**src/rtl/fetch_queue.sv**
```systemverilog
`default_nettype none
// ============================================================================
// Module      : fetch_queue
// Description : In-order {pc, instruction} prefetch buffer between fetch and
//               decode, with branch-redirect flush.
// Revision    : 1.0 - initial release
// ============================================================================
module fetch_queue #(
    parameter int DEPTH  = 4,
    parameter int PC_W   = 32,
    parameter int INST_W = 32
) (
    input  logic                     clk,
    input  logic                     rst,
    input  logic                     push_valid_i,
    input  logic [PC_W-1:0]          push_pc_i,
    input  logic [INST_W-1:0]        push_inst_i,
    output logic                     push_ready_o,
    output logic                     pop_valid_o,
    output logic [PC_W-1:0]          pop_pc_o,
    output logic [INST_W-1:0]        pop_inst_o,
    input  logic                     stall_i,
    input  logic                     flush_i,
    output logic [$clog2(DEPTH):0]   count_o
);

    localparam int                  c_ADDR_W   = $clog2(DEPTH);
    localparam logic [c_ADDR_W:0]   c_FULL     = (c_ADDR_W + 1)'(DEPTH);
    localparam logic [c_ADDR_W:0]   c_CNT_ONE  = (c_ADDR_W + 1)'(1);
    localparam logic [c_ADDR_W-1:0] c_PTR_ONE  = c_ADDR_W'(1);

    logic [PC_W-1:0]     r_pc_mem   [DEPTH];
    logic [INST_W-1:0]   r_inst_mem [DEPTH];
    logic [c_ADDR_W-1:0] r_rd_ptr;
    logic [c_ADDR_W-1:0] r_wr_ptr;
    logic [c_ADDR_W:0]   r_count;

    logic w_full;
    logic w_empty;
    logic w_push_fire;
    logic w_pop_fire;

    // Ready depends only on the registered count, so fetch never sees a
    // combinational path from decode-side stall or flush.
    assign w_full       = (r_count == c_FULL);
    assign w_empty      = (r_count == '0);
    assign w_push_fire  = push_valid_i & ~w_full & ~flush_i;
    assign w_pop_fire   = ~w_empty & ~stall_i & ~flush_i;

    assign push_ready_o = ~w_full;
    assign pop_valid_o  = ~w_empty;
    assign pop_pc_o     = w_empty ? '0 : r_pc_mem[r_rd_ptr];
    assign pop_inst_o   = w_empty ? '0 : r_inst_mem[r_rd_ptr];
    assign count_o      = r_count;

    // Storage carries no reset; stale slots are masked by the count.
    always_ff @(posedge clk) begin
        if (w_push_fire) begin
            r_pc_mem[r_wr_ptr]   <= push_pc_i;
            r_inst_mem[r_wr_ptr] <= push_inst_i;
        end
    end

    always_ff @(posedge clk or posedge rst) begin
        if (rst) begin
            r_rd_ptr <= '0;
            r_wr_ptr <= '0;
            r_count  <= '0;
        end else if (flush_i) begin
            r_rd_ptr <= '0;
            r_wr_ptr <= '0;
            r_count  <= '0;
        end else begin
            if (w_push_fire) begin
                r_wr_ptr <= r_wr_ptr + c_PTR_ONE;
            end
            if (w_pop_fire) begin
                r_rd_ptr <= r_rd_ptr + c_PTR_ONE;
            end
            if (w_push_fire && !w_pop_fire) begin
                r_count <= r_count + c_CNT_ONE;
            end else if (w_pop_fire && !w_push_fire) begin
                r_count <= r_count - c_CNT_ONE;
            end
        end
    end

endmodule
`default_nettype wire

```
**config.mk**
```make
export PLATFORM = asap7
export DESIGN_NAME = fetch_queue
export DESIGN_NICKNAME = d
export VERILOG_FILES = /design/src/rtl/fetch_queue.sv
export SDC_FILE = /design/constraint.sdc
export NUM_CORES = 1
export LEC_CHECK = 0
export BUFFER_PORTS_ARGS = -buffer_cell BUFx3_ASAP7_75t_R
export CAP_MARGIN = 20
export CORE_MARGIN = 1
export CORE_UTILIZATION = 40
export CORNER = BC
export DETAILED_ROUTE_END_ITERATION = 6
export PLACE_DENSITY = 0.71
export REMOVE_ABC_BUFFERS = 1
export SLEW_MARGIN = 20
export SYNTH_ARGS = -nofsm -noshare
export SYNTH_HDL_FRONTEND = slang
export SYNTH_SLANG_ARGS = --single-unit
```
**constraint.sdc**
```tcl
# times in ps, capacitances in fF
create_clock -name clk -period 261 [get_ports clk]
set_input_delay 52.2 -clock clk [delete_from_list [all_inputs] [get_ports clk]]
set_output_delay 52.2 -clock clk [all_outputs]
set_load 0.5 [all_outputs]
```
**asap7_excerpts/config.mk**
```make
# Some lines of asap7/config.mk
# The design's config.mk overrides what is set with ?=.
export DONT_USE_CELLS          = *x1p*_ASAP7* *xp*_ASAP7*
export DONT_USE_CELLS          += SDF* ICG*
export IO_PLACER_H             ?= M4
export IO_PLACER_V             ?= M5
export PLACE_DENSITY ?= 0.60
export MIN_ROUTING_LAYER       ?= M2
export MIN_CLK_ROUTING_LAYER   ?= M4
export MAX_ROUTING_LAYER       ?= M7
```
**asap7_excerpts/tech.lef**
```lef
# Some lines of asap7/lef/asap7_tech_1x_201209.lef
LAYER M1
  TYPE ROUTING ;
  DIRECTION VERTICAL ;
  PITCH 0.036 ;
  WIDTH 0.018 ;
END M1
LAYER M2
  TYPE ROUTING ;
  DIRECTION HORIZONTAL ;
  WIDTH 0.018 ;
  PITCH 0.045 0.036 ;
END M2
LAYER M3
  TYPE ROUTING ;
  DIRECTION VERTICAL ;
  PITCH 0.036 ;
  WIDTH 0.018 ;
END M3
LAYER M4
  TYPE ROUTING ;
  DIRECTION HORIZONTAL ;
  PITCH 0.048 ;
  WIDTH 0.024 ;
END M4
LAYER M5
  TYPE ROUTING ;
  DIRECTION VERTICAL ;
  PITCH 0.048 ;
  WIDTH 0.024 ;
END M5
LAYER M6
  TYPE ROUTING ;
  DIRECTION HORIZONTAL ;
  PITCH 0.064 ;
  WIDTH 0.032 ;
END M6
LAYER M7
  TYPE ROUTING ;
  DIRECTION VERTICAL ;
  PITCH 0.064 ;
  WIDTH 0.032 ;
  TYPE ROUTING ;
  DIRECTION VERTICAL ;
END M7
# Some lines of asap7/lef/asap7sc7p5t_28_R_1x_220121a.lef
SITE asap7sc7p5t
  CLASS CORE ;
  SIZE 0.054 BY 0.270 ;
END asap7sc7p5t
```
**asap7_excerpts/setRC.tcl**
```tcl
# Some lines of asap7/setRC.tcl
# kohm/um and fF/um, for estimates until the routed wires are extracted.
set_layer_rc -layer M2 -resistance 4.62311E-02 -capacitance 1.84542E-01
set_layer_rc -layer M3 -resistance 3.63251E-02 -capacitance 1.53955E-01
set_layer_rc -layer M4 -resistance 2.03083E-02 -capacitance 1.89434E-01
set_layer_rc -layer M5 -resistance 1.93005E-02 -capacitance 1.71593E-01
set_layer_rc -layer M6 -resistance 1.18619E-02 -capacitance 1.76146E-01
set_layer_rc -layer M7 -resistance 1.25311E-02 -capacitance 1.47030E-01
set_wire_rc -signal -resistance 3.23151E-02 -capacitance 1.73323E-01
set_wire_rc -clock -resistance 5.13971E-02 -capacitance 1.44549E-01
```
**asap7_excerpts/cells.lib**
```liberty
/* Parts of the Liberty data used for synthesis and timing (excerpt, values as in the source).
   Cells: for some kinds of gate, the type with the most instances after synthesis of the first run.
   Some cells of the worst setup path after synthesis of the first run are included. Delay tables
   are given for some arcs of that path, cut to the rows and columns near its slews and loads. Of an
   arc's conditions, only those that set its delay on the path are kept. Units and nominal
   conditions, the same in each file, are given once. Other cells, attributes and tables are
   omitted. */
/* asap7/lib/NLDM/asap7sc7p5t_AO_RVT_FF_nldm_211120.lib.gz */
library (asap7sc7p5t_AO_RVT_FF_nldm_211120) {
  delay_model : table_lookup;
  capacitive_load_unit (1,ff);
  leakage_power_unit : "1pW";
  time_unit : "1ps";
  voltage_unit : "1V";
  nom_temperature : 0;
  nom_voltage : 0.77;
  operating_conditions (PVT_0P77V_0C) {
    process : 1;
    temperature : 0;
    voltage : 0.77;
  }
  cell (AO21x1_ASAP7_75t_R) {
    area : 0.08748;
    leakage_power () {
      value : 82.0151;
    }
    pin (Y) {
      direction : output;
      function : "(A1 * A2) + (B)";
    }
    pin (A1) {
      direction : input;
      capacitance : 0.620008;
    }
    pin (A2) {
      direction : input;
      capacitance : 0.634173;
    }
    pin (B) {
      direction : input;
      capacitance : 0.634463;
    }
  }
}
/* asap7/lib/NLDM/asap7sc7p5t_INVBUF_RVT_FF_nldm_220122.lib.gz */
library (asap7sc7p5t_INVBUF_RVT_FF_nldm_211120) {
  lu_table_template (delay_template_7x7_x1) {
    variable_1 : input_net_transition;
    variable_2 : total_output_net_capacitance;
  }
  cell (INVx1_ASAP7_75t_R) {
    area : 0.04374;
    leakage_power () {
      value : 32.6162;
    }
    pin (Y) {
      direction : output;
      function : "!A";
      timing () {
        related_pin : "A";
        timing_sense : negative_unate;
        timing_type : combinational;
        cell_fall (delay_template_7x7_x1) {
          index_1 ("20, 40");
          index_2 ("1.44, 2.88, 5.76");
          values ( \
            "10.1602, 14.3589, 21.2492", \
            "13.0167, 18.6943, 27.2499" \
          );
        }
      }
    }
    pin (A) {
      direction : input;
      capacitance : 0.683716;
    }
  }
}
/* asap7/lib/NLDM/asap7sc7p5t_SIMPLE_RVT_FF_nldm_211120.lib.gz */
library (asap7sc7p5t_SIMPLE_RVT_FF_nldm_250407) {
  lu_table_template (delay_template_7x7) {
    variable_1 : input_net_transition;
    variable_2 : total_output_net_capacitance;
  }
  cell (AND2x2_ASAP7_75t_R) {
    area : 0.08748;
    pin (Y) {
      direction : output;
      function : "(A * B)";
      timing () {
        related_pin : "B";
        timing_sense : positive_unate;
        timing_type : combinational;
        cell_rise (delay_template_7x7) {
          index_1 ("5, 10");
          index_2 ("1.44, 2.88, 5.76");
          values ( \
            "14.5526, 17.064, 21.3821", \
            "16.0074, 18.5079, 22.8394" \
          );
        }
      }
    }
    pin (A) {
      direction : input;
      capacitance : 0.565527;
    }
    pin (B) {
      direction : input;
      capacitance : 0.577011;
    }
  }
  cell (FAx1_ASAP7_75t_R) {
    area : 0.20412;
    pin (CON) {
      direction : output;
      function : "(!A * !B) + (!A * !CI) + (!B * !CI)";
      timing () {
        related_pin : "CI";
        timing_sense : negative_unate;
        timing_type : combinational;
        when : "(!A * B)";
        cell_rise (delay_template_7x7) {
          index_1 ("10, 20");
          index_2 ("1.44, 2.88");
          values ( \
            "18.8075, 26.4331", \
            "21.8717, 29.5052" \
          );
        }
      }
    }
    pin (SN) {
      direction : output;
      function : "(A * B * !CI) + (A * !B * CI) + (!A * B * CI) + (!A * !B * !CI)";
    }
    pin (A) {
      direction : input;
      capacitance : 2.04328;
    }
    pin (B) {
      direction : input;
      capacitance : 2.24198;
    }
    pin (CI) {
      direction : input;
      capacitance : 1.65129;
    }
  }
  cell (NOR2x1_ASAP7_75t_R) {
    area : 0.08748;
    cell_leakage_power : 45.8729;
    leakage_power () {
      value : 45.8729;
    }
    pin (Y) {
      direction : output;
      function : "(!A * !B)";
    }
    pin (A) {
      direction : input;
      capacitance : 1.08944;
    }
    pin (B) {
      direction : input;
      capacitance : 1.10419;
    }
  }
  cell (OR4x1_ASAP7_75t_R) {
    area : 0.10206;
    pin (Y) {
      direction : output;
      function : "(A) + (B) + (C) + (D)";
      timing () {
        related_pin : "C";
        timing_sense : positive_unate;
        timing_type : combinational;
        cell_fall (delay_template_7x7) {
          index_1 ("5, 10");
          index_2 ("1.44, 2.88");
          values ( \
            "27.8934, 32.5978", \
            "28.7735, 33.4832" \
          );
        }
      }
    }
    pin (A) {
      direction : input;
      capacitance : 0.65693;
    }
    pin (B) {
      direction : input;
      capacitance : 0.613645;
    }
    pin (C) {
      direction : input;
      capacitance : 0.612334;
    }
    pin (D) {
      direction : input;
      capacitance : 0.630443;
    }
  }
  cell (XNOR2x2_ASAP7_75t_R) {
    area : 0.16038;
    pin (Y) {
      direction : output;
      function : "(A * B) + (!A * !B)";
      timing () {
        related_pin : "B";
        timing_sense : non_unate;
        timing_type : combinational;
        cell_rise (delay_template_7x7) {
          index_1 ("5, 10");
          index_2 ("1.44, 2.88");
          values ( \
            "20.2804, 22.5535", \
            "21.748, 24.0141" \
          );
        }
      }
    }
    pin (A) {
      direction : input;
      capacitance : 1.08224;
    }
    pin (B) {
      direction : input;
      capacitance : 1.01434;
    }
  }
}
/* asap7/lib/NLDM/asap7sc7p5t_SEQ_RVT_FF_nldm_220123.lib */
library (asap7sc7p5t_SEQ_RVT_FF_nldm_220123) {
  lu_table_template (delay_template_7x7) {
    variable_1 : input_net_transition;
    variable_2 : total_output_net_capacitance;
  }
  cell (DFFASRHQNx1_ASAP7_75t_R) {
    area : 0.37908;
    pin (QN) {
      direction : output;
      function : "IQN";
      timing () {
        related_pin : "CLK";
        timing_sense : non_unate;
        timing_type : rising_edge;
        cell_rise (delay_template_7x7) {
          index_1 ("5, 10, 20");
          index_2 ("2.88, 5.76");
          values ( \
            "46.3054, 55.9834", \
            "47.8334, 57.5094", \
            "50.5411, 60.2201" \
          );
        }
      }
    }
    pin (CLK) {
      direction : input;
      capacitance : 0.503152;
    }
    pin (D) {
      direction : input;
      capacitance : 0.623429;
    }
    pin (RESETN) {
      direction : input;
      capacitance : 0.802909;
    }
    pin (SETN) {
      direction : input;
      capacitance : 1.16446;
    }
    ff (IQN,IQNN) {
      clear : "!SETN";
      clocked_on : "CLK";
      next_state : "!D";
      preset : "!RESETN";
    }
  }
  cell (DFFHQNx1_ASAP7_75t_R) {
    area : 0.2916;
    leakage_power () {
      value : 150.698;
    }
    pin (QN) {
      direction : output;
      function : "IQN";
    }
    pin (CLK) {
      direction : input;
      capacitance : 0.52201;
    }
    pin (D) {
      direction : input;
      capacitance : 0.62135;
    }
    ff (IQN,IQNN) {
      clocked_on : "CLK";
      next_state : "!D";
    }
  }
}
```
After elaboration in Yosys (flattened, before gate mapping)
Memory sizes are Yosys's and may differ from the RTL's.
Cells that the tools add are included.

word-level totals
  flip-flop bits (word level) = 7
  RAM bits = 256
  input bits = 69
  output and inout bits = 69
  logic and storage cells = 37
  memories kept = 2

memories
  memory      depth  bits a word  rd ports  clocked after memory_dff  write ports  RTL line  text
  r_inst_mem  4      32           1         0                         1            33        logic [INST_W-1:0] r_inst_mem [DEPTH];
  r_pc_mem    4      32           1         0                         1            32        logic [PC_W-1:0] r_pc_mem [DEPTH];

cells by class
  $add $sub $neg = 4
  equal/unequal tests = 1
  mux-type cells = 11
  bitwise operators = 8
  reduce and logical (&&, ||, !) cells = 8

operators by type and width
  operator                                                             count
  32-bit two-way mux                                                   2
  3-bit two-way mux                                                    3
  2-bit two-way mux                                                    4
  2-bit by 1-bit adder with 2-bit output (second input constant)       2
  1-bit bitwise AND                                                    4
  1-bit inverter                                                       4
  2-bit nonzero test                                                   2
  3-bit by 1-bit adder with 3-bit output (second input constant)       1
  3-bit == test (second input constant)                                1
  3-bit logical NOT                                                    1
  3-bit nonzero test                                                   1
  3-bit by 1-bit subtractor with 3-bit output (second input constant)  1
  1-bit logical AND                                                    2
  1-bit logical NOT                                                    2
  1-bit two-way mux                                                    2

Depth between registers and ports, before layout
Gate-level depths: netlist of the first run.

  depth in word-level cells = 9
  depth in mapped cells = 9
  gate-level depth less buffers = 9

Least setup slack after synthesis of the first run
No wires, ideal clock.

  kind = flip-flop to flip-flop
  from = reg r_count[1] (netlist: count_o[1])
  to = reg r_count[2] (netlist: count_o[2])
  arrival time = 228.9 ps
  slack = 17.5 ps
  stages on the path, launching flop included = 10
  buffers on the path = 0
  period minus slack after synthesis = 243.5 ps
  cell sequence = DFFASRHQNx1 > AND3x1 > INVx1 > AND2x2 > OR4x1 > FAx1 > OR3x1 > OA33x2 > XNOR2x2 > AND2x2

between the ends
  word-level cells in the longest chain between the ends = 8
  elaborated cells between the ends (all ways) = 18

ends and longest elaborated chain
  what                             RTL line  text
  from (decl)                      36        logic [c_ADDR_W:0] r_count;
  from (signal assigned)           81        r_count <= r_count + c_CNT_ONE;
  from (signal assigned)           83        r_count <= r_count - c_CNT_ONE;
  3-bit logical NOT                46        assign w_empty = (r_count == '0);
  1-bit inverter                   48        assign w_pop_fire = ~w_empty & ~stall_i & ~flush_i;
  1-bit bitwise AND (2 in series)  48
  1-bit logical NOT                80        if (w_push_fire && !w_pop_fire) begin
  1-bit logical AND                80
  3-bit two-way mux                80
  3-bit two-way mux                69        end else if (flush_i) begin

Several ways; a longest one is shown, not always the timed one. The select of a mux whose other input is x is not followed.
A chain may end at the register's enable or synchronous reset.

Worst setup path after layout of the first run
  from = reg r_rd_ptr[0]
  to = out pop_inst_o[8]

between the ends
  word-level cells in the longest chain between the ends = 2

ends and longest elaborated chain
  what                    RTL line  text
  from (decl)             34        logic [c_ADDR_W-1:0] r_rd_ptr;
  from (signal assigned)  78        r_rd_ptr <= r_rd_ptr + c_PTR_ONE;
  memory 4 x 32 bit       --
  32-bit two-way mux      53        assign pop_inst_o = w_empty ? '0 : r_inst_mem[r_rd_ptr];
  to (decl)               21        output logic [INST_W-1:0] pop_inst_o,

Every way passes these cells.

The excerpt's cells in the synthesized netlist of the first run
instances and area
  cell type         count  total area (um^2)
  DFFHQNx1          256    74.650
  NOR2x1            193    16.884
  AO21x1            185    16.184
  INVx1             141    6.167
  AND2x2            68     5.949
  DFFASRHQNx1       7      2.654
  XNOR2x2           4      0.642
  FAx1              1      0.204
  OR4x1             1      0.102
  other types (19)  520    55.142
  total             1376   178.576

Worst setup path after synthesis of the first run, arc by arc
No wires, ideal clock.

start of the path
  kind = flip-flop to flip-flop
  launch clock arrival = 0.0 ps

arcs
  cell type    timing arc  edges         slew at the input (ps)  fanout  output load (fF)  arc delay (ps)
  DFFASRHQNx1  CLK to QN   rise to rise  0.0                     4       4.47              50.1
  AND3x1       B to Y      rise to rise  36.5                    4       3.04              29.5
  INVx1        A to Y      rise to fall  22.9                    3       1.73              11.5
  AND2x2       B to Y      fall to fall  13.9                    3       2.27              18.1
  OR4x1        C to Y      fall to fall  9.3                     1       1.65              29.3
  FAx1         CI to CON   fall to rise  14.7                    2       1.71              21.7
  OR3x1        C to Y      rise to rise  36.5                    1       0.61              17.0
  OA33x2       A3 to Y     rise to rise  7.0                     1       1.01              18.3
  XNOR2x2      B to Y      rise to rise  8.2                     1       0.58              19.9
  AND2x2       B to Y      rise to rise  6.5                     1       0.62              13.6

at the end point
  arrival time = 228.9 ps
  required time = 246.4 ps
  slack = 17.5 ps

==> results.txt, run 1 <==
- Number of buffer cells added on primary ports: 137
- In the final routing, the length of wire on M2 measures 1580 um.
* Crit path setup slack, layout: -42.7 ps
- For this run the aggregate overflow at the end of global routing stands at 0.
- Static timing analysis puts the maximum clock frequency at 3290 MHz.
* Remaining antenna violation count: 0
* Number of levels the H-tree was split into: 1
- For this block, the initial DRC count from the detailed router was 225.
* Die W: 23.1 um
* Area Growth Syn to Fin: 19.8%
* Cell total after placement: 1610
* Number of slew-limit violations in the final report: 0
- For the finished layout, the period the worst path requires is 304 ps.
* Total length of routed wires: 3890 um
* Cell-by-cell trace of the critical path: BUFx6f, BUFx12f, BUFx4, OA211x2, OA21x2, BUFx3
- Startpoint kind of the worst setup timing path: flip-flop
- For this run, the number of Yosys warnings is 1.
- In the final timing run, aggregate negative setup slack is -2414 ps.
- The first detailed-routing pass ran for 4 iterations.
* Post-Syn Instances: 1376
- Ranking of synthesized cells by instance count: 256 x DFFHQNx1_ASAP7_75t_R, 193 x NOR2x1_ASAP7_75t_R, 185 x AO21x1_ASAP7_75t_R, 141 x INVx1_ASAP7_75t_R
- Distinct cell type count after synthesis: 28
- After the flow finishes, the layout carries non-filler instances totaling 1840.
- After synthesis the cells add up to 179 um2.
- Total via count after detailed routing: 12500
* Drt drc: 0
- Worst-case clock buffer depth: 3
* Peak fanout along the critical path: 7
- The core region is 438 um2.
* Leading cell type by number of instances after synthesis: DFFHQNx1_ASAP7_75t_R
- Run status: finished, violations left
- Routed length on M3: 1830 um
- Leakage power of the design: 142 nW
- In the routed layout, each cell is associated on average with a via count of 6.80.
- TritonCTS clock tree: done
* Compound-Gate Fraction of Synth Area: 25.6%
* Combinational family with the most area after synthesis: compound AO/OA/AOI/OAI gates
- Starting density of the core: 40.8%
* Library cell with the largest summed area after synthesis: DFFHQNx1_ASAP7_75t_R
- For this run, asynchronously set or reset flops after synthesis account for 2.66%.
- Diodes inserted: 0
- Simple logic cell fraction of the synthesized area: 19.8%
- Adder-cell share of the synthesized area: 0.114%
- Critical Path Sink Type: primary output
- The synthesized design devotes to its leading area cell type 41.8% of total area.
- Clock transition at path regs: 12 ps
* DP HPWL: 2200 um
* M4 wire length: 368 um
* Max IR drop VDD: 12.3 mV
- Max_slew headroom: 70.1%
* Crit-path max cell delay: 42 ps
* Biggest area contributors in the synthesized netlist: DFFHQNx1_ASAP7_75t_R 42%, NOR2x1_ASAP7_75t_R 9.5%, AO21x1_ASAP7_75t_R 9.1%
- STA puts the critical path data arrival time at 251 ps.
* Post-synthesis xor/xnor area fraction: 0.359%
- Slew at the pin with the worst max-slew slack: 95.8 ps
- 138 I/O pins were placed.
- Setup-failing EPs final: 65
* Buffers plus inverters on the worst setup path: 4
* Top delay family on crit path: buffers and inverters
- After synthesis, the mean cell area works out to 0.130 um2.
* Final Hold Vio Count: 0
- The first global-routing pass estimated 5780 um of wire.
- For this design the ratio of total power to cell area is 39500 mW/mm2.
* Post-place setup slack: 17.3 ps
- The checks that failed: negative setup slack.
- Period Utilization, post-route: 116%
- Ratio of cells with drive above 1 in the final layout: 46.0%
* WP data required: 209 ps
- Master cell of the clock root buffer: BUFx4_ASAP7_75t_R
- Sequential share of the synthesized area: 43.3%
- The layout has 2148 filler cells.
* Register bit total from synthesis: 263
- TritonCTS sink count: 263
- Across the routed clock network, the largest skew measured is 5.91 ps.
- The final layout contains 1738 nets.
- Die H: 23.1 um
- Clock latency on the worst-skew pair, taken at its later pin, is 78 ps.
- After detailed routing, the average wire length per cell comes to 2.11 um.
- In this run the worst hold path is classified as input port to asynchronous set/reset pin.
- Dominant register cell in the synthesized netlist: DFFHQNx1_ASAP7_75t_R
* Unrepaired setup endpoints after global routing: yes
- Vias in the first global route: 11400
* DIE AREA: 535 um2
- The congestion estimate from routability-driven global placement came to 0.533.
* Number of buffers inserted during clock tree synthesis: 31
- For this run, the total global-route usage over all layers was measured as 8.24%.
* Slowest cell on the critical path: DFFASRHQNx1_ASAP7_75t_R
* Number of placement rows: 77
- Pin count of the biggest net entering global routing: 66
- Across the run, the number of max-cap violations was 0.
* CP Class: flip-flop to primary output
## kinds of logic (layout without fill, tap and decap cells)
| kind of cell | after synthesis | after routing |
|---|---|---|
| adder cells (fa/ha/maj) | 1 | 1 |
| XOR/XNOR | 4 | 4 |
| other | 1 | 7 |
| buffers and inverters | 250 | 554 |
| flip-flops | 263 | 263 |
| AND/OR/NAND/NOR | 402 | 402 |
| AO/OA/AOI/OAI | 455 | 455 |
## flip-flops by register name, summed over array words and instances, names as in the netlist
register    flops
r_inst_mem    128
r_rd_ptr        2
r_pc_mem      128
count_o         3
r_wr_ptr        2
## worst register-to-register path, stage by stage (launching register included)
cell,delay [ps]
DFFASRHQNx1_ASAP7_75t_R,44
BUFx3_ASAP7_75t_R,17
BUFx3_ASAP7_75t_R,14
NAND2x2_ASAP7_75t_R,9
OA211x2_ASAP7_75t_R,32
AND3x2_ASAP7_75t_R,30
INVx2_ASAP7_75t_R,23
BUFx6f_ASAP7_75t_R,27
AO21x2_ASAP7_75t_R,54
## layout make-up
type,count,area [um2],area share [%]
Multi-Input combinational cell,862,83.1,38.9
Clock inverter,2,0.146,0.0682
Tap cell,154,4.49,2.10
Sequential cell,263,77.3,36.1
Timing Repair Buffer,360,35.1,16.4
Clock buffer,49,7.06,3.30
Inverter,143,6.36,2.97
Tie cell,7,0.306,0.143
## through the flow
step / hold WS [ps] / total power, W / instance area, um2 / utilization, %
floorplan: 43.6 / 0.00595 / 166 / -
global placement: 44.7 / 0.00683 / 188 / 42.9
detailed placement: 44.7 / 0.00686 / 188 / 42.9
CTS: 0.0214 / 0.00825 / 208 / 47.6
global route: 0.238 / 0.00875 / 214 / 48.8
finish: 5.45 / 0.00845 / 214 / 48.8
## power breakdown
part	total (W)	internal (W)	switching, W
sequential	0.00338	0.00287	0.000508
combinational	0.00385	0.00235	0.00150
clock	0.00121	0.000665	0.000547
total	0.00845	0.00589	0.00256
## path summary, 6_finish.rpt
kind                                   startpoint                end  slack, ps  depth (start not counted)
max in group asynchronous                     rst        r_rd_ptr[0]        242                          4
worst max register to register         count_o[0]    r_pc_mem[1][20]          6                          8
min in group clk                    push_pc_i[21]    r_pc_mem[1][21]         12                          4
worst min-delay path                          rst         count_o[1]          5                          4
worst min register to register  r_inst_mem[1][26]  r_inst_mem[1][26]         45                          2
worst max-delay path                  r_rd_ptr[0]      pop_inst_o[8]        -43                          6
## cell usage in the layout (no fill, tap or decap), drive strengths merged
master	count
AOI21	1
DFFHQN	256
BUF	409
AND3	6
NOR2	193
OAI21	1
OR3	3
OR4	1
OA33	1
OA211	130
AND2	68
AO21	258
XNOR2	4
FA	1
TIEHI	7
NAND2	131
INV	145
DFFASRHQN	7
OA21	64
## per-layer routing
layer / GRT usage (%) / share of wire, %
M2: 19.7 / 41
M3: 16.7 / 47
M4: 1.85 / 9.5
M5: 1.80 / 2.9
M6: 0 / 0
M7: 0 / 0
## timing repair
| action | CTS | global route |
|---|---|---|
| gates cloned | 5 | 15 |
| endpoints found under the setup margin | 65 | 65 |
| endpoints found under the hold margin | 251 | 30 |
| gates resized for setup | 51 | 58 |
| hold buffers | 135 | 15 |
| setup buffers | 7 | 4 |
| pin swaps | 18 | 36 |
No activity file was read; power rests on OpenSTA's default activity.
==> run 2, diff against run 1 <==
Settings changed: ABC_AREA set to 1.
==> run 2 against run 1 <==
Net effect:
- the flow still finishes with violations (negative setup slack)
- largest power group unchanged
- die area down 3.6%
- critical endpoint is now pop_pc_o[1]
- via count down 1.3%
- design area down 2.7%
- non-clock buffer count down 13
- clock skew down 0.68 ps
- highest routed layer unchanged
- hold slack better by 0.16 ps
==> results.txt, run 2 <==
- VDD sags by at most 9.56 mV.
- The number of antenna diodes in the final layout is 0.
- Fill cell count: 2072
- Slew at the pin with the worst max-slew slack: 118 ps
- Routed wirelength normalized by instance count: 2.26 um
- Most common cell after layout, fill and taps aside: NAND2x1_ASAP7_75t_R
- In this run the biggest area consumer among cell types represents 43.5% of the synthesized area.
- Total length of routed wires: 3880 um
- Dominant register cell in the synthesized netlist: DFFHQNx1_ASAP7_75t_R
- Entering global routing, the biggest net connects 66 pins.
- The count of cells in the finished layout, fillers not included, comes to 1716.
- Setup repair after global routing could not meet its margin everywhere.
- In the layout the commonest cells are 264 x NAND2x1_ASAP7_75t_R, 259 x AO21x1_ASAP7_75t_R, 256 x OA21x2_ASAP7_75t_R, 256 x DFFHQNx1_ASAP7_75t_R, 170 x BUFx3_ASAP7_75t_R.
- The count of pins over their slew limit is 0.
- F_max: 3330 MHz
- Number of buffers inserted during clock tree synthesis: 31
* Final Hold Vio Count: 0
* Number of DRC markers in iteration 0: 185
- Sequential share of the synthesized area: 45.1%
- STA classifies the critical path startpoint as a flip-flop.
- Synthesis handed over a netlist of 1261 instances.
- DP HPWL: 2250 um
* Clock transition at path regs: 12 ps
- The first global-routing pass estimated 5950 um of wire.
- The min-delay analysis places its worst path in the category input port to flip-flop.
* Post-synthesis cell area: 171 um2
- Remaining antenna violation count: 0
- Register bit total from synthesis: 263
- Of the cells placed in the final design, the portion with a size suffix greater than 1 is 43.0%.
* Max_slew headroom: 63.0%
- Power spread over the standard cell area amounts to 38600 mW/mm2.
* Overall overflow remaining after global route: 0
- TritonCTS clock tree: done
- The run finished, with violations left.
- Clock network latency to the later pin of the worst-skew pair: 76 ps
* Leakage power of the design: 137 nW
- Counting flops with an async set or reset pin after synthesis yields a share of 2.66%.
- Counting distinct cell types in the post-synthesis netlist gives 22.
* Vias in the first global route: 11400
- The first detailed-routing pass ran for 2 iterations.
* Drt drc: 0
- The initial utilization of the core area, before any placement, comes to 40.5%.
- Area Growth Syn to Fin: 21.4%
- CP Class: flip-flop to primary output
* Final hold slack: 5.61 ps
- CTS saw 263 sinks.
* Library cell with the largest summed area after synthesis: DFFHQNx1_ASAP7_75t_R
- Ranking of synthesized cells by instance count: 267 x NAND2x1_ASAP7_75t_R, 259 x AO21x1_ASAP7_75t_R, 256 x DFFHQNx1_ASAP7_75t_R, 256 x OA21x2_ASAP7_75t_R, 66 x AOI21x1_ASAP7_75t_R
* Master cell of the clock root buffer: BUFx4_ASAP7_75t_R
* Setup-failing EPs final: 64
- DIE AREA: 515 um2
- Count of yosys warnings during synthesis: 1
* Worst-case clock buffer depth: 3
- WP data arrival: 248 ps
* Global router's overall resource usage: 8.90%
- After layout, the worst setup slack is -38.9 ps.
- The floorplan step defined a core boundary enclosing 423 um2.
* Violated checks: negative setup slack
- Peak fanout along the critical path: 31
* Maximum Capacitance Violations: 0
- Leading cell type by number of instances after synthesis: NAND2x1_ASAP7_75t_R
- Subtracting the final worst setup slack from the clock period gives 300 ps.
* Critical Path Sink Type: primary output
- The detailed router placed 12400 vias in this run.
- Cell total after placement: 1498
- Final net count: 1611
- By area the synthesized netlist is led by DFFHQNx1_ASAP7_75t_R 44%, OA21x2_ASAP7_75t_R 15%, NAND2x1_ASAP7_75t_R 14%.
* Final GP Congestion: 0.528
* Mean number of vias per cell: 7.20
- Die H: 22.7 um
- Number of placement rows: 76
* Period Utilization, post-route: 115%
- STA puts the critical path data required time at 209 ps.
* Number of buffer cells added on primary ports: 137
- Clock skew on the completed layout was measured at 5.23 ps.
- Measured along the x axis, the die boundary spans 22.7 um.
* Synthesized area per cell: 0.136 um2
- Number of levels the H-tree was split into: 1
* Number of I/O pins: 138
## run 2: cell types whose count changed after synthesis, sizes merged, moves of 4 or more
cell,before,now
AND2,68,2
AND3,6,2
AOI21,1,66
INV,143,14
NAND2,131,268
NOR2,193,10
OA21,64,256
OA211,130,0
OAI21,1,10
## run 2: area by class of cell
cell class	count	area [um2]	share of cell area (%)
Clock inverter	1	0.0729	0.0350
Sequential cell	263	77.3	37.1
Clock buffer	55	7.99	3.84
Tie cell	7	0.306	0.147
Tap cell	152	4.43	2.13
Inverter	14	0.729	0.350
Multi-Input combinational cell	877	83.2	40.0
Timing Repair Buffer	347	34.0	16.4
## run 2: logic make-up (layout without fill, tap and decap cells)
group / Yosys count / after routing / synth area share, %
AO/OA/AOI/OAI: 591 / 591 / 33.6
AND/OR/NAND/NOR: 283 / 283 / 14.5
flip-flops: 263 / 263 / 45.1
buffers and inverters: 120 / 417 / 6.45
XOR/XNOR: 2 / 2 / 0.187
adder cells (fa/ha/maj): 1 / 1 / 0.119
other: 1 / 7 / 0.0255
## run 2: stage by stage
| stage | utilization [%] | TNS, ps | instance area, um2 | setup WS [ps] | total power, W |
|---|---|---|---|---|---|
| global placement | 43.5 | 0 | 184 | 27.5 | 0.00644 |
| floorplan | - | -79279 | 161 | -524 | 0.00582 |
| detailed placement | 43.5 | 0 | 184 | 24.5 | 0.00646 |
| CTS | 48.0 | -2157 | 203 | -36.4 | 0.00801 |
| global route | 49.2 | -2793 | 208 | -46.6 | 0.00831 |
| finish | 49.2 | -2034 | 208 | -38.9 | 0.00804 |
## run 2: repair_timing
item                                   in CTS  in global routing
pin swaps                                  24                 31
setup endpoints to repair                  64                 64
resized for setup                          34                 13
cloned                                     11                  6
setup buffers                              17                  0
endpoints found under the hold margin     267                170
hold buffers                               78                 51
## run 2: final timing paths
kind	start	end	slack, ps	cells past startpoint
min reg2reg	r_inst_mem[2][17]	r_inst_mem[2][17]	45	2
min in group asynchronous	rst	count_o[0]	8	4
max reg2reg	count_o[1]	r_pc_mem[1][16]	16	8
max	count_o[0]	pop_pc_o[1]	-39	5
min	push_inst_i[20]	r_inst_mem[0][20]	6	3
max in group asynchronous	rst	r_wr_ptr[0]	240	4
## run 2: critical path, stage by stage (launching register included)
cell	delay (ps)
DFFASRHQNx1_ASAP7_75t_R	45
NAND3x1_ASAP7_75t_R	21
INVx2_ASAP7_75t_R	11
BUFx24_ASAP7_75t_R	22
AOI21x1_ASAP7_75t_R	24
BUFx3_ASAP7_75t_R	16
## run 2: where the power goes
group          leakage, nW  switching, W  internal (W)
Sequential            35.7      0.000436       0.00265
Combinational         94.6       0.00144       0.00221
Clock                 6.71      0.000552      0.000753
Total                  137       0.00243       0.00561
## run 2: metal layers
metal	up-vias	track usage, %	wire [um]	share of wire, %
M4	116	1.84	315	8.1
M2	6819	21.6	1570	41
M1	4828	-	-	-
M6	0	0	0	0
M3	598	17.9	1880	48
M5	0	2.05	114	2.9
M7	-	0	0	0
==> run 3, diff against run 2 <==
Settings changed: GPL_TIMING_DRIVEN set to 0, PLACE_DENSITY 0.71 to 0.57, REMOVE_ABC_BUFFERS 1 to unset.
==> run 3 against run 2 <==
Net effect:
- the run still ends with negative setup slack unresolved
- combinational power barely moved
- largest power group unchanged
- register-to-register slack improved by 3 ps
- highest routed layer unchanged
- clock power fell by 9%
- global-route usage rose by 0.80 points
- design area rose by 1.1%
- critical endpoint is now pop_pc_o[2]
- fmax rose by 2.3%
- largest cell class unchanged
- utilization rose by 0.56 points
- worst setup slack improved by 6.7 ps
- final cell count rose by 2.4%
- via count rose by 1.5%
==> results.txt, run 3 (synthesis gave the netlist of run 2 again) <==
* Run status: finished, violations left
- The final reports fail on negative setup slack.
- Filler-free cell count of the finished design: 1757
* Master cell of the clock root buffer: BUFx4_ASAP7_75t_R
- Highest-count cells in the layout ignoring fill and taps: 267 x NAND2x1_ASAP7_75t_R, 259 x AO21x1_ASAP7_75t_R, 256 x OA21x2_ASAP7_75t_R, 256 x DFFHQNx1_ASAP7_75t_R, 183 x BUFx3_ASAP7_75t_R
* Remaining antenna violation count: 0
- Global router's overall resource usage: 9.70%
- Dividing total power by cell area gives a power density of 37600 mW/mm2.
* DP HPWL: 2770 um
* Die H: 22.7 um
* Most common cell after layout, fill and taps aside: NAND2x1_ASAP7_75t_R
- The clock arrives with 5.55 ps of skew.
- Startpoint kind of the worst setup timing path: flip-flop
* Area of combinational cells with multiple inputs: 83.2 um2
- Overall overflow remaining after global route: 0
* Routed wirelength normalized by instance count: 2.39 um
- Maximum Capacitance Violations: 0
* DIE AREA: 515 um2
* CP Class: flip-flop to primary output
* First-pass GRT wire length: 6340 um
- The worst pin sits at a relative slew slack of 79.4%.
- Max IR drop VDD: 8.20 mV
- Diodes inserted: 0
- In the final layout, flip-flops and latches occupy 77.3 um2.
* Worst-case clock buffer depth: 3
- Clock network latency to the later pin of the worst-skew pair: 76 ps
- For this configuration, the core starts out at a cell density of 40.5%.
- Final Hold Vio Count: 0
* F_max: 3410 MHz
- STA classifies the critical path endpoint as a primary output.
- The startpoint identified for the worst hold timing path is push_pc_i[31].
* Area Growth Syn to Fin: 22.7%
* Final GP Congestion: 0.556
- Critical Path Source: r_rd_ptr[0]
- Fill cell count: 2218
- Mean number of vias per cell: 7.14
- Time the final worst path needs with I/O delays and setup: 293 ps
- TritonCTS built the clock tree.
* Drt drc: 0
- Number of buffer cells added on primary ports: 136
- End of the worst register-to-register path: count_o[2]
- TritonCTS sink count: 263
* Ratio of cells with drive above 1 in the final layout: 44.3%
- Leakage power of the design: 141 nW
* Number of placement rows: 76
- Number of DRC markers in iteration 0: 158
- For the final routed database, the setup TNS stands at -1886 ps.
- Slew at the pin with the worst max-slew slack: 65.8 ps
- Area of the placeable core: 423 um2
* Total via count after detailed routing: 12500
* Number of buffers inserted during clock tree synthesis: 31
- Count of TritonRoute iterations in the first routing pass: 3
- Unrepaired setup endpoints after global routing: yes
- The path with the worst hold slack has its endpoint at r_pc_mem[0][31].
- Number of slew-limit violations in the final report: 0
* Number of levels the H-tree was split into: 1
- The worst path uses 112% of the clock period.
- Clock transition at path regs: 12 ps
- Count of cells along the worst register-to-register path: 8
* Hold crit path type: input port to flip-flop
* WP data arrival: 241 ps
- In the post-route analysis, the smallest setup slack over all paths is -32.2 ps.
* Setup slack of the worst register-to-register path: 18 ps
- At the worst endpoint, the required time is 209 ps.
- The worst register-to-register path begins at count_o[1].
- Total length of routed wires: 4200 um
- Number of I/O pins: 138
- Vias in the first global route: 11600
- Cell total after placement: 1555
- The net count of the finished layout is 1659.
- Setup-failing EPs final: 64
- Along the worst hold path, the cell count comes to 3.
* Peak fanout along the critical path: 6
- From left edge to right edge, the die measures 22.7 um.
- Entering global routing, the biggest net connects 15 pins.
run 3: cell types whose count changed in the layout (fill, tap and decap cells not counted), sizes merged:
cell | before | now
INV | 15 | 16
BUF | 402 | 442
run 3: repair_timing:
item                       in CTS  in global routing
pin swaps                       1                 12
hold buffers                   79                 54
gates resized for setup       105                 17
hold endpoints to repair      268                186
setup endpoints to repair      64                 64
setup buffers                  10                  1
gates cloned                    6                  3
run 3: power by group:
part | internal (W) | switching, W
clock | 0.000653 | 0.000542
combinational | 0.00217 | 0.00147
sequential | 0.00265 | 0.000428
run 3: per-stage QoR:
step                      total power, W  instance area (um2)  hold slack [ps]  setup WS, ps  utilization [%]
after floorplan                  0.00560                  172             43.2          36.4                -
after global placement           0.00650                  188             44.0          1.61             44.4
after detailed placement         0.00650                  188             44.0          2.12             44.4
after CTS                        0.00791                  206            0.105         -33.6             48.6
after global routing             0.00819                  210            0.285         -43.6             49.7
final                            0.00791                  210             7.30         -32.2             49.7
run 3: worst max path at each step:
stage | end | slack [ps] | cells after the start
global route | pop_pc_o[1] | -44 | 7
floorplan | count_o[2] | 36 | 9
global placement | pop_inst_o[6] | 2 | 5
CTS | pop_pc_o[19] | -34 | 7
finish | pop_pc_o[2] | -32 | 7
detailed placement | pop_inst_o[11] | 2 | 5
run 3: metal layers:
metal,wire [um],vias up,track usage (%)
M4,259,117,2.12
M7,0,-,0
M6,0,0,0
M2,1830,7004,23.8
M5,117,0,1.66
M1,-,4916,-
M3,1990,504,19.6
run 3: final cells by class:
class | instances | area share (%)
Multi-Input combinational cell | 877 | 39.5
Sequential cell | 263 | 36.7
Timing Repair Buffer | 288 | 11.3
Buffer | 106 | 6.53
Clock buffer | 48 | 3.30
Tap cell | 152 | 2.11
Inverter | 14 | 0.346
Tie cell | 7 | 0.145
Clock inverter | 1 | 0.0346
Timing Repair inverter | 1 | 0.0277
run 3: worst max-delay path, stage by stage (launching register included):
cell                     delay (ps)
DFFASRHQNx1_ASAP7_75t_R          48
BUFx3_ASAP7_75t_R                23
BUFx6f_ASAP7_75t_R               18
BUFx12f_ASAP7_75t_R              15
AO21x1_ASAP7_75t_R               15
AO21x1_ASAP7_75t_R               17
AOI21x1_ASAP7_75t_R              11
BUFx3_ASAP7_75t_R                15
